**src/rtl/fpu_mc_pkg.sv**
```systemverilog
// Shared types and latency helpers for the multi-cycle FPU issue/completion scheduler.
package fpu_mc_pkg;

    typedef enum logic [1:0] {
        OP_FMUL  = 2'd0,
        OP_FDIV  = 2'd1,
        OP_FSQRT = 2'd2,
        OP_RSVD  = 2'd3
    } op_e;

    localparam int LAT_MUL_D  = 2;
    localparam int LAT_DIV_D  = 8;
    localparam int LAT_SQRT_D = 5;

    // One writeback-port reservation: the result is sampled when the entry reaches index 0.
    typedef struct packed {
        logic       valid;
        logic [1:0] op;
        logic [4:0] rd;
        logic       fmode;
    } res_entry_t;

    function automatic int lat_of(logic [1:0] op, int lat_mul, int lat_div, int lat_sqrt);
        case (op)
            OP_FMUL:  lat_of = lat_mul;
            OP_FDIV:  lat_of = lat_div;
            OP_FSQRT: lat_of = lat_sqrt;
            default:  lat_of = 0;
        endcase
    endfunction

    function automatic int max3(int a, int b, int c);
        int m;
        m = (a > b) ? a : b;
        max3 = (m > c) ? m : c;
    endfunction

    localparam int LMAX = max3(LAT_MUL_D, LAT_DIV_D, LAT_SQRT_D);

endpackage

```
**src/rtl/fpu_mc_scoreboard.sv**
```systemverilog
// Destination-register busy bits for the int (fmode=0) and float (fmode=1) files,
// with query masking so a consumer can bypass from the writeback in the same cycle.
module fpu_mc_scoreboard
    import fpu_mc_pkg::*;
#(
    parameter int NREG = 32
) (
    input  logic       clk,
    input  logic       rst,
    input  logic       set_en,
    input  logic [4:0] set_rd,
    input  logic       set_fmode,
    input  logic       clr_en,
    input  logic [4:0] clr_rd,
    input  logic       clr_fmode,
    input  logic [4:0] q_rs,
    input  logic       q_fm1,
    input  logic [4:0] q_rt,
    input  logic       q_fm2,
    input  logic [4:0] q_rd,
    input  logic       q_fm3,
    output logic       hazard,
    output logic       rd_busy
);

    logic [1:0][NREG-1:0] busy;

    function automatic logic pending(logic [1:0][NREG-1:0] b, logic [4:0] rd, logic fm,
                                     logic w_en, logic [4:0] w_rd, logic w_fm);
        pending = b[fm][rd] && !(fm == 1'b0 && rd == 5'd0) &&
                  !(w_en && w_rd == rd && w_fm == fm);
    endfunction

    // The set is the later assignment, so it wins over a clear of the same bit.
    always_ff @(posedge clk) begin
        if (rst) begin
            busy <= '0;
        end else begin
            if (clr_en)
                busy[clr_fmode][clr_rd] <= 1'b0;
            if (set_en && !(set_fmode == 1'b0 && set_rd == 5'd0))
                busy[set_fmode][set_rd] <= 1'b1;
        end
    end

    assign hazard  = pending(busy, q_rs, q_fm1, clr_en, clr_rd, clr_fmode) |
                     pending(busy, q_rt, q_fm2, clr_en, clr_rd, clr_fmode);
    assign rd_busy = pending(busy, q_rd, q_fm3, clr_en, clr_rd, clr_fmode);

endmodule

```
**src/rtl/fpu_mc_sched.sv**
```systemverilog
// Issue/completion scheduler for pipelined FMUL/FDIV/FSQRT units sharing one writeback port.
// Valid/ready: an op is issued in a cycle where in_valid & in_ready; in_valid must not depend on in_ready.
module fpu_mc_sched
    import fpu_mc_pkg::*;
#(
    parameter int DW       = 32,
    parameter int LAT_MUL  = LAT_MUL_D,
    parameter int LAT_DIV  = LAT_DIV_D,
    parameter int LAT_SQRT = LAT_SQRT_D,
    parameter int NREG     = 32
) (
    input  logic          clk,
    input  logic          rst,
    input  logic          in_valid,
    output logic          in_ready,
    input  logic [1:0]    in_op,
    input  logic [4:0]    in_rd,
    input  logic          in_fmode,
    input  logic [DW-1:0] in_a,
    input  logic [DW-1:0] in_b,
    output logic          mul_start,
    output logic          div_start,
    output logic          sqrt_start,
    output logic [DW-1:0] fu_a,
    output logic [DW-1:0] fu_b,
    input  logic [DW-1:0] mul_res,
    input  logic [DW-1:0] div_res,
    input  logic [DW-1:0] sqrt_res,
    output logic          wb_valid,
    output logic [4:0]    wb_rd,
    output logic          wb_fmode,
    output logic [DW-1:0] wb_data,
    input  logic [4:0]    q_rs,
    input  logic [4:0]    q_rt,
    input  logic          q_fm1,
    input  logic          q_fm2,
    output logic          hazard,
    output logic          idle
);

    localparam int DEPTH = max3(LAT_MUL, LAT_DIV, LAT_SQRT);

    res_entry_t [DEPTH-1:0] tbl;
    res_entry_t [DEPTH-1:0] tbl_nxt;
    res_entry_t             new_entry;
    int                     lat;
    logic                   slot_busy;
    logic                   any_valid;
    logic                   dest_busy;
    logic                   accept;
    logic [DW-1:0]          res_sel;

    // Index k holds the op whose result is sampled k cycles from now.
    always_comb begin
        lat       = lat_of(in_op, LAT_MUL, LAT_DIV, LAT_SQRT);
        slot_busy = 1'b0;
        any_valid = 1'b0;
        for (int k = 0; k < DEPTH; k++) begin
            if (k == lat && tbl[k].valid)
                slot_busy = 1'b1;
            if (tbl[k].valid)
                any_valid = 1'b1;
        end
    end

    assign in_ready   = ~rst & (in_op != OP_RSVD) & ~slot_busy & ~dest_busy;
    assign accept     = in_valid & in_ready;
    assign mul_start  = accept & (in_op == OP_FMUL);
    assign div_start  = accept & (in_op == OP_FDIV);
    assign sqrt_start = accept & (in_op == OP_FSQRT);
    assign fu_a       = in_a;
    assign fu_b       = in_b;

    assign new_entry = '{valid: 1'b1, op: in_op, rd: in_rd, fmode: in_fmode};

    always_comb begin
        tbl_nxt = tbl >> $bits(res_entry_t);
        for (int k = 0; k < DEPTH; k++) begin
            if (accept && k == lat - 1)
                tbl_nxt[k] = new_entry;
        end
    end

    always_comb begin
        case (tbl[0].op)
            OP_FDIV:  res_sel = div_res;
            OP_FSQRT: res_sel = sqrt_res;
            default:  res_sel = mul_res;
        endcase
    end

    always_ff @(posedge clk) begin
        if (rst) begin
            tbl      <= '0;
            wb_valid <= 1'b0;
            wb_rd    <= '0;
            wb_fmode <= 1'b0;
            wb_data  <= '0;
        end else begin
            tbl      <= tbl_nxt;
            wb_valid <= tbl[0].valid;
            if (tbl[0].valid) begin
                wb_rd    <= tbl[0].rd;
                wb_fmode <= tbl[0].fmode;
                wb_data  <= res_sel;
            end
        end
    end

    assign idle = ~any_valid & ~wb_valid;

    fpu_mc_scoreboard #(.NREG(NREG)) u_sb (
        .clk       (clk),
        .rst       (rst),
        .set_en    (accept),
        .set_rd    (in_rd),
        .set_fmode (in_fmode),
        .clr_en    (wb_valid),
        .clr_rd    (wb_rd),
        .clr_fmode (wb_fmode),
        .q_rs      (q_rs),
        .q_fm1     (q_fm1),
        .q_rt      (q_rt),
        .q_fm2     (q_fm2),
        .q_rd      (in_rd),
        .q_fm3     (in_fmode),
        .hazard    (hazard),
        .rd_busy   (dest_busy)
    );

endmodule
```
**config.mk**
```make
export PLATFORM = ihp-sg13g2
export DESIGN_NAME = fpu_mc_sched
export DESIGN_NICKNAME = d
export VERILOG_FILES = /design/src/rtl/fpu_mc_pkg.sv /design/src/rtl/fpu_mc_scoreboard.sv /design/src/rtl/fpu_mc_sched.sv
export SDC_FILE = /design/constraint.sdc
export NUM_CORES = 1
export LEC_CHECK = 0
export BUFFER_PORTS_ARGS = -buffer_cell sg13g2_buf_2
export CAP_MARGIN = 20
export CORE_MARGIN = 20
export CORE_UTILIZATION = 35
export CTS_CLUSTER_DIAMETER = 30
export DETAILED_ROUTE_END_ITERATION = 8
export GPL_ROUTABILITY_DRIVEN = 0
export HOLD_SLACK_MARGIN = 0.02
export SETUP_SLACK_MARGIN = 0.5
export SKIP_LAST_GASP = 1
export SYNTH_ARGS = -nofsm -noshare
export SYNTH_HDL_FRONTEND = slang
export SYNTH_SLANG_ARGS = --single-unit
```
**constraint.sdc**
```tcl
create_clock -name clk -period 2.7 [get_ports clk]
set_clock_uncertainty 0.05 [all_clocks]
set_input_delay 0.54 -clock clk [delete_from_list [all_inputs] [get_ports clk]]
set_output_delay 0.54 -clock clk [all_outputs]
set_load 0.01 [all_outputs]
```
==> results of run 1 <==
==> worst max-delay path, delay by kind of cell <==
family | cells | cell delay, ps
buffers and inverters | 5 | 500
AO/OA/AOI/OAI | 2 | 270
AND/OR/NAND/NOR | 4 | 450
==> power by group through the flow <==
stage / Clock, mW / Sequential (mW) / Combinational, mW
5_1_grt: 2.80 / 3.53 / 0.482
3_3_place_gp: 0 / 3.57 / 0.383
6_report: 2.65 / 3.54 / 0.446
2_1_floorplan: 0 / 3.57 / 0.316
3_5_place_dp: 0 / 3.57 / 0.387
4_1_cts: 2.68 / 3.53 / 0.427
==> synthesized netlist by cell type (5+ instances only) <==
cell type and count:
nand3_1 31, buf_16 5, nand2b_1 48, a21oi_1 81, a221oi_1 7, nor4_1 8
buf_1 141, or4_2 5, buf_2 10, xor2_1 7, nand2_1 34, inv_1 13
and2_1 10, mux2_1 66, buf_8 10, nor2_1 81, dfrbpq_1 175, nand4_1 5
xnor2_1 10, a22oi_1 6, nor2b_1 166, mux4_1 38, o21ai_1 173, nor3_1 6
==> state kept, by name, indices dropped and copies added (netlist names) <==
signal	flops
tbl	72
u_sb.busy	64
wb_data	32
wb_fmode	1
wb_rd	5
wb_valid	1
==> per-stage QoR <==
stage | setup WS, ps | cells | instance area, um2
after CTS | 314 | 1530 | 23600
after floorplan | 498 | 1339 | 20700
after global routing | 280 | 1544 | 23800
after detailed placement | 115 | 1444 | 21400
after global placement | 156 | 1444 | 21400
final | 351 | 1544 | 23800
==> worst max-delay path by stage <==
stage | start | end | slack, ps | cells after the start
finish | in_rd[3] | mul_start | 350 | 11
floorplan | in_rd[0] | div_start | 500 | 9
CTS | in_rd[0] | div_start | 310 | 11
detailed placement | in_rd[0] | mul_start | 110 | 12
global placement | in_rd[0] | sqrt_start | 160 | 12
global route | in_rd[0] | div_start | 280 | 11
==> metal layers <==
metal / global-route usage / vias to the layer above
Metal3: 0.136 / 278
Metal1: - / 4688
Metal4: 0.00563 / 9
Metal2: 0.177 / 4115
Metal5: 0.000720 / -
==> cell families after synthesis <==
| logic type | after synthesis | synth area share |
|---|---|---|
| and+or+nand+nor | 410 | 0.188 |
| AOI/OAI and AO/OA | 267 | 0.127 |
| buffers and inverters | 186 | 0.0888 |
| DFF | 175 | 0.442 |
| muxes | 108 | 0.140 |
| xor gates and xnor gates | 17 | 0.0127 |
| other | 2 | 0.000748 |
==> final cells by class <==
class | instances | area [um2] | area share
repair buffers | 310 | 3120 | 0.131
clock buffers | 49 | 1500 | 0.0631
tie cells | 176 | 1280 | 0.0536
multi-input cells | 802 | 9160 | 0.384
clock inverters | 15 | 81.6 | 0.00343
inverters | 17 | 107 | 0.00449
flip-flops and latches | 175 | 8580 | 0.360
==> timing repair <==
action	CTS	global route
endpoints found under the setup margin	5	12
setup buffers	22	14
hold buffers	0	0
pin swaps	8	18
gates resized for setup	49	23
==> metrics, run 1 <==
max layer used Metal5; Worst Setup Path Type in -> out; Max Freq 426 MHz; Metal3 wire length roughly 22 mm; most frequent cells in the layout 175 x tiehi, 173 x o21ai_1, 171 x dfrbpq_1; vias post-DR 9090; total power approximately 6.6 mW; setup_tns 0 ps; switching share of power 0.164; clock sink total 175; failing checks fanout limit; hold_sp tbl[13]; r2r setup slk 660 ps; pwr dens 278 nW/um2; combinational power share 0.067; worst-path maximum fanout 7; CP Data Arrival Time 1760 ps; CP required around 2100 ps; initial antenna violation count 0; Area Growth Syn to Fin 22.8%; CP Capture Type output pin; worst path cell trace buf_4 -> nor2b_2 -> buf_1 -> nand3_1 -> nand3_1 -> a221oi_1 -> a221oi_1 -> buf_4 -> nand2b_2 -> inv_4 -> buf_2; post-synthesis sequential area ratio 0.442; FF-to-FF path depth 12; R2R Path End u_sb.busy[22]; P_int 5.54 mW; Hold Path End tbl[4]; IO Port Bufs about 160; CTS max path bufs 3; Initial Util 0.358; routed wl Metal4 1.98 mm; setup violators final 0; Synth Cell Area 19400 um2; clock latency on the worst-skew pair 370 ps; max-fanout violation count 1; die height between 200 and 300 um; Clk pwr share 0.400; Die Wd 275 um; Layout Utilization 0.440; CP max stage delay 190 ps; yosys warns 1; DRT Pass-1 Iters 4; top cell type's share of synthesized area 0.442; Max Cap Viol 0; total CTS buffers 49; Tot GR Track Use 0.0789; Hold Crit Class reg -> reg; pin count of the biggest net entering global routing 17; Final Max Tran Viols 0; post-synth top area cell dfrbpq_1; drt drc 0; dpl hpwl 35.0 mm; FILL cells roughly 3300; net switching power 1.09 mW; die area between 70000 and 80000 um2; Worst-Margin Slew around 660 ps; post-synthesis sequential element count between 150 and 200; minimum clock period between 2000 and 2500 ps; CP max-delay cell nor2b_2; Rows 61; Via density 5.89; CTS Root Cell buf_8; Hold Slack around 200 ps; total gr overflow 0; # IOs 292; CTS clock-pin slew for the worst setup and hold paths 30 ps; share of cells above drive strength 1 0.183; outcome complete, but fails checks; Final #Nets 1714; ANT cells 0; TritonCTS clock tree built; Synth cell types 39; sequential share of power 0.533; RSZ-0062 raised after global routing yes; tapcell count 0; WL final 46.6 mm; Syn Inst Count 1165; VDD IR max just over 5 mV; vias in the first global route slightly above 9000; Leak 2040 nW; ys flop type dfrbpq_1; global-route wire length before repair around 70 mm; most common cell after layout, fill and taps aside tiehi; CP Launch Type primary input; Final Hold Fails 0; period utilisation layout 0.870; reg2reg start u_sb.busy[21]; syn avg cell area around 17 um2; H-tree depth 5; Starting DRT DRC Count 557; Avg WL per Cell 30.2 um; synth top area cells dfrbpq_1 44%, o21ai_1 8.1%, nor2b_1 7.8%; post-route ant nets 0; hold path depth 1; wl on Metal2 22.1 mm; core area 54200 um2; max_slew headroom 0.735
No activity file was read; power rests on OpenSTA's default activity.
==> run 2: changes to the inputs <==
--- a/config.mk
+++ b/config.mk
@@ -8,7 +8,7 @@
 export BUFFER_PORTS_ARGS = -buffer_cell sg13g2_buf_2
 export CAP_MARGIN = 20
 export CORE_MARGIN = 20
-export CORE_UTILIZATION = 35
+export CORE_UTILIZATION = 40
 export CTS_CLUSTER_DIAMETER = 30
 export DETAILED_ROUTE_END_ITERATION = 8
 export GPL_ROUTABILITY_DRIVEN = 0
==> constraint.sdc (replaced) <==
create_clock -name clk -period 2.61 [get_ports clk]
set_clock_uncertainty 0.05 [all_clocks]
set_input_delay 0.522 -clock clk [delete_from_list [all_inputs] [get_ports clk]]
set_output_delay 0.522 -clock clk [all_outputs]
set_load 0.01 [all_outputs]
==> run 2 against run 1 <==
Compared with the run above: the run still ends with fanout limit unresolved; count of clock-buffer cells in the layout unchanged; combinational power grew 2%; routed wire length is 0.98% lower; flip-flop and latch count unchanged; sequential power is 3% higher; core utilization rose by 6.2 points; register-to-register slack improved by 70 ps; cell count is 0.65% lower; sequential share of layout area rose by 0.14 points; cell area fell by 0.39%; die area shrank 11%.
==> metrics, run 2 (synthesized netlist as in run 1, its figures left out) <==
outcome complete, but fails checks; failing checks fanout limit; Area Growth Syn to Fin 22.3%; setup violators final 0; ANT cells 0; WL final 46.1 mm; Post-Layout Cell Count approximately 1500; FF-to-FF path depth 10; Die Wd 260 um; H-tree depth 5; VDD IR max ~5.9 mV; Hold Slack 205 ps; worst-path maximum fanout 7; DRT Pass-1 Iters 4; CTS Hold Bufs 0; period utilisation layout 0.882; drt drc 0; share of cells above drive strength 1 0.181; Worst-Margin Slew 511 ps; Starting DRT DRC Count 536; Final Hold Fails 0; Final Instance Area 23700 um2; tapcell count 0; total placed cells including tap cells 1454; setup_tns 0 ps; RSZ-0062 raised after global routing yes; vias post-DR 9225; Rows 57; vias in the first global route 9347; Final #Nets 1704; Initial Util 0.410; hold path depth 1; CP Data Arrival Time 1730 ps; Hold Crit Class reg -> reg; clock latency on the worst-skew pair 380 ps; CP required 2040 ps; total CTS buffers 49; IO Port Bufs 163; die area around 68000 um2; Leak 1620 nW; Via density between 6 and 7; global-route wire length before repair 68.4 mm; die height 260 um; dpl hpwl 35.3 mm; placed inst area 21500 um2; FILL cells 2720; max_slew headroom 0.796; minimum clock period 2300 ps; Tot GR Track Use 0.0881; CP Capture Type output pin; Avg WL per Cell 30.1 um; Largest regs tbl: 72 flops, u_sb.busy: 64 flops, wb_data: 32 flops; total gr overflow 0; Final Max Tran Viols 0; # IOs 292; CP max-delay cell nor2b_2; CP max stage delay 190 ps; TritonCTS clock tree built; Max Cap Viol 0; Worst Setup Path Type in -> out; max reg flops 72; most frequent cells in the layout 175 x tiehi, 173 x o21ai_1, 171 x dfrbpq_1; CTS clock-pin slew for the worst setup and hold paths 30 ps; worst path cell trace buf_2 -> nor2b_2 -> buf_1 -> nand3_1 -> nand3_1 -> a221oi_1 -> a221oi_1 -> buf_4 -> nand2b_2 -> inv_4 -> buf_8; Largest Register tbl; Max Freq ~430 MHz; CTS Root Cell buf_8; total power 6.85 mW; clock sink total 175; max-fanout violation count 1; pwr dens 288 nW/um2; most common cell after layout, fill and taps aside tiehi; CP Launch Type primary input; post-route ant nets 0; CTS max path bufs 3; core area 47400 um2; pin count of the biggest net entering global routing 17; initial antenna violation count 0
==> run 2: cell types whose count changed in the layout (fill, tap and decap cells not counted), moves of 2 or more <==
cell     change
buf_1        -8
buf_2        -4
buf_4        +2
nand2_1      +2
nand2_2      -2
==> run 2: cell type report <==
cell class / count / area [um2] / share of cell area
Sequential cell: 175 / 8580 / 0.361
Clock buffer: 49 / 1500 / 0.0634
Clock inverter: 15 / 81.6 / 0.00344
Timing Repair Buffer: 300 / 3040 / 0.128
Tie cell: 176 / 1280 / 0.0538
Multi-Input combinational cell: 802 / 9150 / 0.385
Inverter: 17 / 111 / 0.00466
==> run 2: path summary, 6_finish.rpt <==
check                                    from      endpoint  slack, ps
worst max-delay path                 in_rd[3]     mul_start        310
worst min-delay path                  tbl[14]        tbl[5]        210
worst max register to register  u_sb.busy[21]  u_sb.busy[1]        730
worst min register to register        tbl[14]        tbl[5]        210
==> run 2: worst max-delay path: cells and delay by family <==
kind	cells	cell delay, ps
AOI/OAI and AO/OA	2	260
buffers and inverters	5	500
and+or+nand+nor	4	450
==> run 2: layer usage <==
| metal | routed length (um) | up-vias | global-route usage |
|---|---|---|---|
| Metal2 | 21700 | 4241 | 0.200 |
| Metal4 | 2160 | 7 | 0.00388 |
| Metal5 | 22 | - | 0 |
| Metal1 | - | 4664 | - |
| Metal3 | 22300 | 313 | 0.153 |
==> run 2: report_power, final <==
part | internal (mW) | switching (mW) | total, mW
combinational | 0.236 | 0.218 | 0.455
clock | 1.84 | 0.896 | 2.73
sequential | 3.65 | 0.00462 | 3.66
total | 5.72 | 1.12 | 6.85
==> run 2: stage by stage <==
step | utilization | setup slack (ps)
finish | 0.501 | 307
detailed placement | 0.453 | 138
floorplan | - | 444
global placement | 0.453 | 150
global route | 0.501 | 232
CTS | 0.498 | 307
==> run 2: repair_timing <==
action	in CTS	in global routing
pin swaps	13	12
endpoints found under the setup margin	5	5
gates resized for setup	57	17
cloned	0	0
setup buffers	8	8
==> run 3: changes to the inputs <==
--- a/config.mk
+++ b/config.mk
@@ -5,13 +5,14 @@
 export SDC_FILE = /design/constraint.sdc
 export NUM_CORES = 1
 export LEC_CHECK = 0
-export BUFFER_PORTS_ARGS = -buffer_cell sg13g2_buf_2
 export CAP_MARGIN = 20
 export CORE_MARGIN = 20
 export CORE_UTILIZATION = 40
 export CTS_CLUSTER_DIAMETER = 30
 export DETAILED_ROUTE_END_ITERATION = 8
+export DONT_BUFFER_PORTS = 1
 export GPL_ROUTABILITY_DRIVEN = 0
+export GPL_TIMING_DRIVEN = 0
 export HOLD_SLACK_MARGIN = 0.02
 export SETUP_SLACK_MARGIN = 0.5
 export SKIP_LAST_GASP = 1
==> run 3 against run 2 <==
Compared with the run above: the flow finishes with violations (fanout limit, setup timing); cell count fell by 1.9%; global-route usage rose by 1.5 points; flip-flop and latch count did not move; critical endpoint unchanged.
==> metrics, run 3 (synthesized netlist as in run 1, its figures left out) <==
outcome complete, but fails checks; failing checks fanout limit, setup timing; Die Wd around 260 um; DRT Pass-1 Iters 5; Final Instance Area 24000 um2; period utilisation layout 1.01; worst-path maximum fanout 8; share of cells above drive strength 1 0.105; pwr dens 288 nW/um2; Largest Register tbl; CTS max path bufs 3; ANT cells 0; CTS Root Cell buf_8; Final Max Tran Viols 0; minimum clock period between 2000 and 3000 ps; Max Cap Viol 0; most common cell after layout, fill and taps aside buf_1; drt drc 0; FF-to-FF path depth 10; Post-Layout Cell Count around 1500; Final #Nets about 1700; # IOs 292; tapcell count 0; H-tree depth 5; global-route wire length before repair 77.9 mm; Worst-Margin Slew ~500 ps; CP Data Arrival Time 2070 ps; total power 6.90 mW; Largest regs tbl: 72 flops, u_sb.busy: 64 flops, wb_data: 32 flops; Rows 57; die area ~68000 um2; CTS Hold Bufs 0; dpl hpwl 42.0 mm; hold path depth 1; R2R Path End u_sb.busy[60]; total gr overflow 0; VDD IR max around 4 mV; CP max stage delay 220 ps; max reg flops 72; CP Launch Type primary input; vias in the first global route 9218; max_slew headroom 0.800; TritonCTS clock tree built; r2r setup slk 640 ps; Final Hold Fails 0; Starting DRT DRC Count 707; IO Port Bufs 0; Max Freq 379 MHz; crit-path leading delay family buffers and inverters; clock latency on the worst-skew pair 370 ps; clock sink total 175; Hold Path End tbl[29]; total CTS buffers 49; Critical Path Most Common Cell buf_8; CP required 2040 ps; vias post-DR 9423; Avg WL per Cell about 36 um; Worst Setup Path Type in -> out; die height about 260 um; CP Buf/Inv Count 7; setup_tns -27.4 ps; CP startpoint in_rd[2]; CP max-delay cell buf_1; max-fanout violation count 1; pin count of the biggest net entering global routing 17; CP Capture Type output pin; Leak ~1600 nW; post-route ant nets 0; Via density 6.26; total placed cells including tap cells 1411; placed inst area 21200 um2; WL final 54.1 mm; hold_sp tbl[38]; Tot GR Track Use 0.104; fin worst setup slack -27.4 ps; worst path cell trace buf_8 -> buf_8 -> buf_1 -> nand2_1 -> o21ai_1 -> a22oi_1 -> a221oi_1 -> buf_4 -> buf_1 -> nand2b_2 -> buf_8 -> inv_4; most frequent cells in the layout 194 x buf_1, 175 x tiehi, 173 x o21ai_1; setup violators final 1; Initial Util 0.410; Area Growth Syn to Fin 23.6%; Hold Crit Class reg -> reg; reg2reg start wb_valid; RSZ-0062 raised after global routing yes; initial antenna violation count 0; core area 47400 um2; CTS clock-pin slew for the worst setup and hold paths 30 ps
-- run 3: cell types whose count changed in the layout (fill, tap and decap cells not counted), moves of 2 or more --
cell | before | now
buf_8 | 48 | 65
buf_4 | 7 | 9
buf_16 | 23 | 35
buf_1 | 107 | 194
buf_2 | 164 | 17
-- run 3: cell type report --
cell class / instances / area (um2)
Buffer: 169 / 1920
Fill cell: 2662 / 23400
Clock buffer: 49 / 1500
Sequential cell: 175 / 8580
Tie cell: 176 / 1280
Timing Repair Buffer: 102 / 1390
Clock inverter: 15 / 81.6
Multi-Input combinational cell: 802 / 9140
Inverter: 17 / 107
-- run 3: layer usage --
layer / track usage / routed length (um)
Metal3: 0.171 / 25100
Metal2: 0.242 / 25500
Metal4: 0.00845 / 3320
Metal5: 0.000303 / 203
-- run 3: what timing repair did --
item / CTS / global route
gates resized for setup: 110 / 11
pin swaps: 20 / 6
setup endpoints to repair: 95 / 36
setup buffers: 29 / 1
-- run 3: power by group --
part | internal, mW | switching (mW)
sequential | 3.65 | 0.00557
combinational | 0.263 | 0.256
clock | 1.84 | 0.886
-- run 3: stage by stage --
stage               utilization  setup slack, ps  hold slack, ps
detailed placement        0.448             -668             198
global placement          0.437             21.5             197
floorplan                     -              444             193
finish                    0.507            -27.4             203
global route              0.507            -98.2             200
CTS                       0.505            -26.4             188
-- run 3: worst max-delay path by stage --
stage / end / cells past startpoint
finish: mul_start / 12
global route: div_start / 12
CTS: div_start / 12
detailed placement: in_ready / 14
global placement: div_start / 10
floorplan: div_start / 9
